--- config.mk ---
export PLATFORM = ihp-sg13g2
export DESIGN_NAME = ddi_phase_scheduler_flat
export DESIGN_NICKNAME = d
export VERILOG_FILES = /design/src/rtl/ddi_phase_scheduler_if.sv /design/src/rtl/ddi_phase_scheduler.sv /design/src/flat_wrapper.sv
export SDC_FILE = /design/constraint.sdc
export NUM_CORES = 1
export LEC_CHECK = 0
export ABC_AREA = 1
export BUFFER_PORTS_ARGS = -buffer_cell sg13g2_buf_2
export CORE_MARGIN = 20
export CORE_UTILIZATION = 60
export CTS_BUF_LIST = sg13g2_buf_2
export DETAILED_ROUTE_END_ITERATION = 16
export GPL_ROUTABILITY_DRIVEN = 0
export PLACE_DENSITY = 0.84
export SYNTH_ARGS = -nofsm -noshare
export SYNTH_HDL_FRONTEND = slang
export SYNTH_SLANG_ARGS = --single-unit
--- constraint.sdc ---
create_clock -name clk -period 2.5 [get_ports clk]
set_input_delay 0 -clock clk [delete_from_list [all_inputs] [get_ports clk]]
set_output_delay 0 -clock clk [all_outputs]
set_load 0.01 [all_outputs]
--- src/rtl/ddi_phase_scheduler_if.sv ---
// Handshake bundle between the DDI phase scheduler and its detector and phase-controller neighbours.
// The master side is the scheduler; the slave side is the detectors plus the downstream controllers.
interface ddi_phase_scheduler_if;
  logic [3:0] det_req;
  logic       grant_ack;
  logic       phase_done;
  logic       maint_req;
  logic       grant_valid;
  logic [1:0] grant_phase;
  logic [3:0] pending;
  logic       starve_flag;
  logic       maintenance;

  modport master (
    input  det_req, grant_ack, phase_done, maint_req,
    output grant_valid, grant_phase, pending, starve_flag, maintenance
  );

  modport slave (
    output det_req, grant_ack, phase_done, maint_req,
    input  grant_valid, grant_phase, pending, starve_flag, maintenance
  );
endinterface

--- src/rtl/ddi_phase_scheduler.sv ---
// Fixed-priority DDI phase arbiter with an aging override and maintenance sequencing.
// Phase 0 wins by default; a phase that has lost AGE_LIMIT grants is forced next.
module ddi_phase_scheduler #(
  parameter  int AGE_LIMIT = 8,
  localparam int AGE_W     = $clog2(AGE_LIMIT + 1)
) (
  input  logic                  clk,
  input  logic                  rst,
  ddi_phase_scheduler_if.master bus
);

  typedef enum logic [1:0] {
    ST_IDLE   = 2'd0,
    ST_OFFER  = 2'd1,
    ST_ACTIVE = 2'd2,
    ST_MAINT  = 2'd3
  } state_t;

  state_t           state_r;
  logic [3:0]       pending_r;
  logic [AGE_W-1:0] age_r [4];
  logic             grant_valid_r;
  logic [1:0]       grant_phase_r;
  logic             starve_flag_r;
  logic             maintenance_r;

  logic [3:0]       aged_s;
  logic [1:0]       win_s;
  logic             starve_s;
  logic [3:0]       clr_s;
  logic [3:0]       pending_next_s;

  function automatic logic [1:0] lowest_idx(input logic [3:0] v);
    logic [1:0] idx;
    if (v[0]) begin
      idx = 2'd0;
    end else if (v[1]) begin
      idx = 2'd1;
    end else if (v[2]) begin
      idx = 2'd2;
    end else begin
      idx = 2'd3;
    end
    return idx;
  endfunction

  // Winner selection: aged pending phases override plain fixed priority.
  always_comb begin
    aged_s   = 4'b0000;
    win_s    = 2'd0;
    starve_s = 1'b0;
    for (int i = 0; i < 4; i++) begin
      aged_s[i] = pending_r[i] && (age_r[i] >= AGE_W'(AGE_LIMIT));
    end
    if (aged_s != 4'b0000) begin
      win_s    = lowest_idx(aged_s);
      starve_s = 1'b1;
    end else begin
      win_s    = lowest_idx(pending_r);
      starve_s = 1'b0;
    end
  end

  // Pending latch next value; a new request in the accept cycle outranks the clear.
  always_comb begin
    clr_s = 4'b0000;
    if ((state_r == ST_OFFER) && bus.grant_ack) begin
      clr_s = 4'b0001 << grant_phase_r;
    end else begin
      clr_s = 4'b0000;
    end
    pending_next_s = (pending_r & ~clr_s) | bus.det_req;
  end

  // Scheduler state machine with registered grant outputs, pending latch and age counters.
  always_ff @(posedge clk or negedge rst) begin
    if (!rst) begin
      state_r       <= ST_IDLE;
      pending_r     <= 4'b0000;
      grant_valid_r <= 1'b0;
      grant_phase_r <= 2'd0;
      starve_flag_r <= 1'b0;
      maintenance_r <= 1'b0;
      for (int i = 0; i < 4; i++) begin
        age_r[i] <= '0;
      end
    end else begin
      pending_r <= pending_next_s;
      case (state_r)
        ST_IDLE: begin
          if (bus.maint_req) begin
            state_r       <= ST_MAINT;
            maintenance_r <= 1'b1;
          end else if (pending_r != 4'b0000) begin
            state_r       <= ST_OFFER;
            grant_phase_r <= win_s;
            grant_valid_r <= 1'b1;
            starve_flag_r <= starve_s;
          end
        end
        ST_OFFER: begin
          if (bus.grant_ack) begin
            state_r <= ST_ACTIVE;
            // Losers that were waiting get one step older; the winner starts over.
            for (int i = 0; i < 4; i++) begin
              if (2'(i) == grant_phase_r) begin
                age_r[i] <= '0;
              end else if (pending_r[i] && (age_r[i] < AGE_W'(AGE_LIMIT))) begin
                age_r[i] <= age_r[i] + AGE_W'(1);
              end
            end
          end
        end
        ST_ACTIVE: begin
          if (bus.phase_done) begin
            state_r       <= ST_IDLE;
            grant_valid_r <= 1'b0;
            starve_flag_r <= 1'b0;
          end
        end
        ST_MAINT: begin
          if (!bus.maint_req) begin
            state_r       <= ST_IDLE;
            maintenance_r <= 1'b0;
          end
        end
        default: begin
          state_r       <= ST_IDLE;
          grant_valid_r <= 1'b0;
          starve_flag_r <= 1'b0;
          maintenance_r <= 1'b0;
        end
      endcase
    end
  end

  assign bus.grant_valid = grant_valid_r;
  assign bus.grant_phase = grant_phase_r;
  assign bus.pending     = pending_r;
  assign bus.starve_flag = starve_flag_r;
  assign bus.maintenance = maintenance_r;

endmodule
--- src/flat_wrapper.sv ---
// flat-port wrapper written by rule: the top's interface ports become plain ports
module ddi_phase_scheduler_flat 
#(
  parameter  int AGE_LIMIT = 8,
  localparam int AGE_W     = $clog2(AGE_LIMIT + 1)
)
  (clk, rst, bus_det_req, bus_grant_ack, bus_phase_done, bus_maint_req, bus_grant_valid, bus_grant_phase, bus_pending, bus_starve_flag, bus_maintenance);
  ddi_phase_scheduler_if bus_i ();
  input  logic clk;
  input  logic rst;
  input wire logic [$bits(bus_i.det_req)-1:0] bus_det_req;
  input wire logic [$bits(bus_i.grant_ack)-1:0] bus_grant_ack;
  input wire logic [$bits(bus_i.phase_done)-1:0] bus_phase_done;
  input wire logic [$bits(bus_i.maint_req)-1:0] bus_maint_req;
  output wire logic [$bits(bus_i.grant_valid)-1:0] bus_grant_valid;
  output wire logic [$bits(bus_i.grant_phase)-1:0] bus_grant_phase;
  output wire logic [$bits(bus_i.pending)-1:0] bus_pending;
  output wire logic [$bits(bus_i.starve_flag)-1:0] bus_starve_flag;
  output wire logic [$bits(bus_i.maintenance)-1:0] bus_maintenance;
  assign bus_i.det_req = bus_det_req;
  assign bus_i.grant_ack = bus_grant_ack;
  assign bus_i.phase_done = bus_phase_done;
  assign bus_i.maint_req = bus_maint_req;
  assign bus_grant_valid = bus_i.grant_valid;
  assign bus_grant_phase = bus_i.grant_phase;
  assign bus_pending = bus_i.pending;
  assign bus_starve_flag = bus_i.starve_flag;
  assign bus_maintenance = bus_i.maintenance;
  ddi_phase_scheduler #(.AGE_LIMIT(AGE_LIMIT)) u_core (.clk(clk), .rst(rst), .bus(bus_i));
endmodule
==> results of run 1 <==
-- where the power goes --
| group | internal [mW] | switching [mW] |
|---|---|---|
| sequential | 0.821 | 0.0837 |
| clock | 0.0416 | 0.0829 |
| combinational | 0.169 | 0.263 |
-- layout make-up --
class                           instances  share of cell area
Timing Repair Buffer                   26             0.08981
Inverter                               22             0.04395
Multi-Input combinational cell        128              0.3841
Clock inverter                          1            0.001911
Clock buffer                            5             0.01592
Sequential cell                        27              0.4643
-- Yosys cell counts (all sizes together) --
cell / n
nand3b: 2
inv: 22
a21o: 3
dfrbpq: 27
and2: 1
nor2: 25
o21ai: 8
buf: 2
nand3: 8
nand2b: 1
nor3: 2
nor2b: 7
nand2: 43
a21oi: 28
-- what timing repair did --
action	4_1_cts	5_1_grt
hold buffers	4	0
hold endpoints to repair	4	0
setup buffers	0	0
setup endpoints to repair	0	0
-- per-layer routing --
| metal | routed length (µm) | track usage | vias up |
|---|---|---|---|
| Metal4 | 87 | 0 | 0 |
| Metal5 | 0 | 0 | - |
| Metal3 | 1661 | 0.08000 | 22 |
| Metal1 | - | - | 654 |
| Metal2 | 2182 | 0.1378 | 532 |
-- sequential cells by signal, indices dropped and copies added, names as in the netlist --
| name | count |
|---|---|
| u_core.bus.grant_valid | 1 |
| u_core.bus.starve_flag | 1 |
| u_core.bus.pending | 4 |
| u_core.state_r | 2 |
| u_core.bus.maintenance | 1 |
| u_core.age_r | 16 |
| u_core.bus.grant_phase | 2 |
-- cells by family (layout without fill, tap and decap cells) --
group	after synthesis	count (layout)	synth area share
AO/OA/AOI/OAI	39	39	0.1477
AND/OR/NAND/NOR	89	89	0.2764
flip-flops	27	27	0.5127
buffers and inverters	24	54	0.06329
-- path summary, 6_finish.rpt --
kind | startpoint | end | depth (start not counted)
worst max-delay path | u_core.state_r[0] | u_core.age_r[3] | 5
max in group asynchronous | rst | u_core.age_r[4] | 2
worst min-delay path | bus_maint_req | u_core.bus.maintenance | 3
worst min register to register | u_core.age_r[1] | u_core.age_r[1] | 2
worst max register to register | u_core.state_r[0] | u_core.age_r[3] | 5
min in group asynchronous | rst | u_core.bus.pending[1] | 1
-- through the flow --
| step | utilization | hold slack, ps |
|---|---|---|
| after floorplan | - | 96.75 |
| after global placement | 0.6921 | 160.2 |
| after detailed placement | 0.6921 | 164.7 |
| after CTS | 0.7215 | 5.774 |
| after global routing | 0.7215 | 4.903 |
| final | 0.7215 | 18.94 |
-- critical path, cell delays in order, from the launching register on --
cell,delay [ps]
dfrbpq_1,260
nand3_1,290
buf_1,230
nor2_2,100
nand3_1,110
a21oi_1,90
==> flow_metrics.py, run 1 <==
metrics = {
    "synth": {
        "synth_area_per_cell_um2": 14.41,
        "yosysWarnings": 1,
        "ys_ff_latch": 27,
        "yosys.area.top_type_share": 0.5127,
        "synth_area_mm2": 0.002580,
        "synth_cell_types": 19,
        "syn_nets": 188,
        "synthCells": 179,
        "ys_seq_area_frac": 0.5127,
        "synth_top_area_cell": "dfrbpq_1",
        "synth_area_leaders": "dfrbpq_1 (51%), nand2_1 (12%), a21oi_1 (8.8%)",
    },
    "cts": {
        "htreeDepth": 2,
        "numCtsBuffers": 5,
        "clock-sinks": 27,
        "cts_buffer_depth": 2,
        "post_cts_resized": 0,
        "cts_tree": "done",
        "cts-root-buf": "buf_2",
        "clock_latency_ps": 190,
        "clkTransAtPathRegs_ps": 80,
    },
    "worst_setup_path": {
        "critPathMaxFanout": 7,
        "cp.required_ps": 2570,
        "cp-end-kind": "register",
        "crit_type": "register to register",
        "crit_path_start_kind": "register",
        "rrSetupSlack_ps": 1300,
        "arrival_ps": 1270,
    },
    "floorplanning": {
        "io_pins": 18,
        "start_util": 0.6535,
        "taps": 0,
        "die_x_um": 105.6,
        "rows": 16,
        "dieArea_mm2": 0.01115,
        "core_mm2": 0.003948,
        "die_h_um": 105.6,
    },
    "sta": {
        "final.min_clock_period_ps": 1203,
        "slew_headroom": 0.8844,
        "setup_viol": 0,
        "fin_setup_tns_ps": 0,
        "clock_skew_ps": 4.117,
        "tightest_slew_ps": 289.9,
        "fmax_ghz": 0.8309,
        "timing.final.crit_share": 0.4814,
        "fin_ws_ps": 1297,
        "rsz0062_at_grt": "false",
        "maxSlewViolCount": 0,
        "fanout_violations": 0,
        "hold_viol": 0,
    },
    "power_and_ir_drop": {
        "vdd_drop_max_mv": 6.715,
        "p_total_mw": 1.461,
        "powerDensity_mw_per_mm2": 513.0,
        "power.leakage_nw": 83.73,
    },
    "placed_design": {
        "io_buffer_count": 17,
        "place_hpwl_um": 3222,
        "dp_cells": 199,
        "pre_cts_ws_ps": 1322,
        "place_area_mm2": 0.002732,
    },
    "global_routing": {
        "antenna_found_initial": 0,
        "grtUsageTotal": 0.05253,
        "grt_max_degree": 9,
        "grt_first_pass_wirelength_um": 6508,
        "overflow": 0,
        "grt_pass1_vias": 1154,
    },
    "cells_and_area": {
        "multiInputGateArea_mm2": 0.001094,
        "regArea_mm2": 0.001323,
        "fillers": 192,
        "layout.cells.most_common": "nand2_1",
        "stdcell_area_mm2": 0.002849,
        "antenna_cells": 0,
        "mostFrequentLayoutCells": "nand2_1 (43), dfrbpq_1 (27), a21oi_1 (25)",
        "drive_gt1_frac": 0.1483,
        "nets": 219,
        "area_delta_synth_final_pct": 10.41,
        "final_cells": 209,
    },
    "routing": {
        "wl_per_cell_um": 18.81,
        "dr.pass1.iters": 4,
        "ant_nets": 0,
        "via_per_inst": 5.780,
        "vias": 1208,
        "remaining_drc_errors": 0,
        "finalWirelength_um": 3932,
        "drtIter0Drc": 57,
    },
    "run_status": {
        "status": "completed",
    },
    "min_path": {
        "hold_path_class": "input port to register",
    },
    "job": {
        "drv_cap": 0,
    },
}
No activity file was read; power rests on OpenSTA's default activity.
==> inputs of run 2 (changes only) <==
--- a/config.mk
+++ b/config.mk
@@ -8,11 +8,11 @@
 export ABC_AREA = 1
 export BUFFER_PORTS_ARGS = -buffer_cell sg13g2_buf_2
 export CORE_MARGIN = 20
-export CORE_UTILIZATION = 60
+export CORE_UTILIZATION = 53
 export CTS_BUF_LIST = sg13g2_buf_2
 export DETAILED_ROUTE_END_ITERATION = 16
 export GPL_ROUTABILITY_DRIVEN = 0
-export PLACE_DENSITY = 0.84
+export PLACE_DENSITY = 0.78
 export SYNTH_ARGS = -nofsm -noshare
 export SYNTH_HDL_FRONTEND = slang
 export SYNTH_SLANG_ARGS = --single-unit
==> constraint.sdc (replaced) <==
create_clock -name clk -period 1.1 [get_ports clk]
set_input_delay 0 -clock clk [delete_from_list [all_inputs] [get_ports clk]]
set_output_delay 0 -clock clk [all_outputs]
set_load 0.01 [all_outputs]
==> run 2 against run 1 <==
  * Utilization down 7.4 points
  * Register-to-register slack worse by 1200 ps
  * Clock power up 130%
  * Largest power group unchanged
  * Highest routed layer unchanged
  * Fmax up 23%
  * Critical path type unchanged
  * Largest cell class unchanged
  * Critical endpoint is now u_core.age_r[15]
  * Die area up 8.1%
==> flow_metrics.py, run 2 (synthesis results as in run 1) <==
metrics = {
    "run_status": {
        "status": "completed",
    },
    "worst_setup_path": {
        "critPathMaxFanout": 6,
        "cp-end-kind": "register",
        "crit_path_start_kind": "register",
        "crit_type": "register to register",
        "regToRegStartpoint": "u_core.state_r[1]",
        "rrSetupSlack_ps": 120,
        "reg2reg_depth": 7,
        "r2r_end": "u_core.age_r[15]",
        "cp.required_ps": 1180,
        "arrival_ps": 1070,
    },
    "global_routing": {
        "antenna_found_initial": 0,
        "grt_first_pass_wirelength_um": 7142,
        "grt_pass1_vias": 1261,
        "grt_max_degree": 9,
        "overflow": 0,
        "grtUsageTotal": 0.05201,
    },
    "sta": {
        "final.min_clock_period_ps": 982.0,
        "rsz0062_at_grt": "false",
        "clock_skew_ps": 7.185,
        "fmax_ghz": 1.018,
        "fanout_violations": 0,
        "hold_viol": 0,
        "timing.final.crit_share": 0.8928,
        "maxSlewViolCount": 0,
        "setup_viol": 0,
        "tightest_slew_ps": 248.7,
        "slew_headroom": 0.9008,
        "fin_setup_tns_ps": 0,
    },
    "floorplanning": {
        "die_h_um": 109.8,
        "taps": 0,
        "rows": 17,
        "die_x_um": 109.8,
        "io_pins": 18,
        "dieArea_mm2": 0.01205,
        "start_util": 0.5769,
        "core_mm2": 0.004473,
    },
    "routing": {
        "ant_nets": 0,
        "finalWirelength_um": 4218,
        "via_per_inst": 5.887,
        "remaining_drc_errors": 0,
        "wl_per_cell_um": 19.80,
        "vias": 1254,
        "dr.pass1.iters": 4,
        "drtIter0Drc": 99,
    },
    "cells_and_area": {
        "area_delta_synth_final_pct": 12.24,
        "antenna_cells": 0,
        "drive_gt1_frac": 0.1549,
        "mostFrequentLayoutCells": "nand2_1 (43), dfrbpq_1 (27), a21oi_1 (25)",
        "post-route-util": 0.6475,
        "final_cells": 213,
        "nets": 223,
        "regMostFlops": "u_core.age_r",
        "largest_register_ffs": 16,
        "layout.cells.most_common": "nand2_1",
    },
    "min_path": {
        "hold_path_class": "input port to asynchronous set/reset pin",
    },
    "job": {
        "drv_cap": 0,
    },
    "power_and_ir_drop": {
        "vdd_drop_max_mv": 8.894,
        "power.leakage_nw": 112.4,
        "powerDensity_mw_per_mm2": 1166,
    },
    "cts": {
        "post_cts_resized": 0,
        "cts_buffer_depth": 2,
        "clock-sinks": 27,
        "clkTransAtPathRegs_ps": 80,
        "cts_tree": "done",
        "numCtsBuffers": 5,
        "clock_latency_ps": 210,
        "htreeDepth": 2,
        "cts-root-buf": "buf_2",
    },
    "placed_design": {
        "place_hpwl_um": 3300,
        "io_buffer_count": 17,
        "dp_cells": 201,
    },
}
## run 2: cell count changes in the layout (fill, tap and decap cells not counted)
| cell | delta |
|---|---|
| buf_4 | +1 |
| dlygate4sd3_1 | +1 |
| buf_2 | +1 |
| buf_1 | +1 |
## run 2: metrics by stage
step | hold WS, ps | cell area [µm²] | power [mW] | setup WS (ps)
after floorplan | 96.75 | 2580 | 2.796 | 245.3
after global placement | 161.2 | 2749 | 3.017 | 145.9
after detailed placement | 165.4 | 2749 | 3.083 | 73.89
after CTS | 34.12 | 2881 | 3.372 | 63.61
after global routing | 27.34 | 2896 | 3.604 | 35.49
final | 42.88 | 2896 | 3.375 | 118.0
## run 2: repair_timing
action / 4_1_cts / 5_1_grt
setup buffers: 0 / 1
hold buffers: 5 / 0
endpoints found under the hold margin: 5 / 0
setup endpoints to repair: 0 / 7
## run 2: worst max-delay path by stage
stage | startpoint | to | slack [ps] | depth (start not counted)
2_1_floorplan | u_core.state_r[1] | u_core.age_r[15] | 250 | 7
3_3_place_gp | u_core.state_r[1] | u_core.age_r[2] | 150 | 7
3_5_place_dp | u_core.state_r[1] | u_core.age_r[14] | 70 | 7
4_1_cts | u_core.state_r[1] | u_core.age_r[15] | 60 | 6
5_1_grt | u_core.state_r[1] | u_core.age_r[13] | 40 | 8
6_report | u_core.state_r[1] | u_core.age_r[15] | 120 | 7
## run 2: power breakdown
group          switching (mW)  internal [mW]  total (mW)
Clock                   0.195         0.0944       0.289
Sequential              0.189           1.86        2.05
Combinational           0.626          0.406        1.03
## run 2: final cells by class
type	count	area, µm²
timing repair buffer	30	303.0
multi-input combinational	128	1094
clock buffer	5	45.36
fill	237	1577
inverter	22	125.2
sequential	27	1323
clock inverter	1	5.443
## run 2: metal layers
layer	share of wire	vias to the layer above	routed length (µm)	track usage
Metal3	0.43	27	1813	0.08242
Metal2	0.54	564	2265	0.1319
Metal1	-	663	-	-
Metal4	0.033	0	138	0
Metal5	0	-	0	0
## run 2: critical path: stages (launching register included)
cell and delay, ps:
dfrbpq_1 250, inv_4 40, nand3_1 70, buf_4 100, buf_2 120, nor3_2 100, nand2_1 80, o21ai_1 90
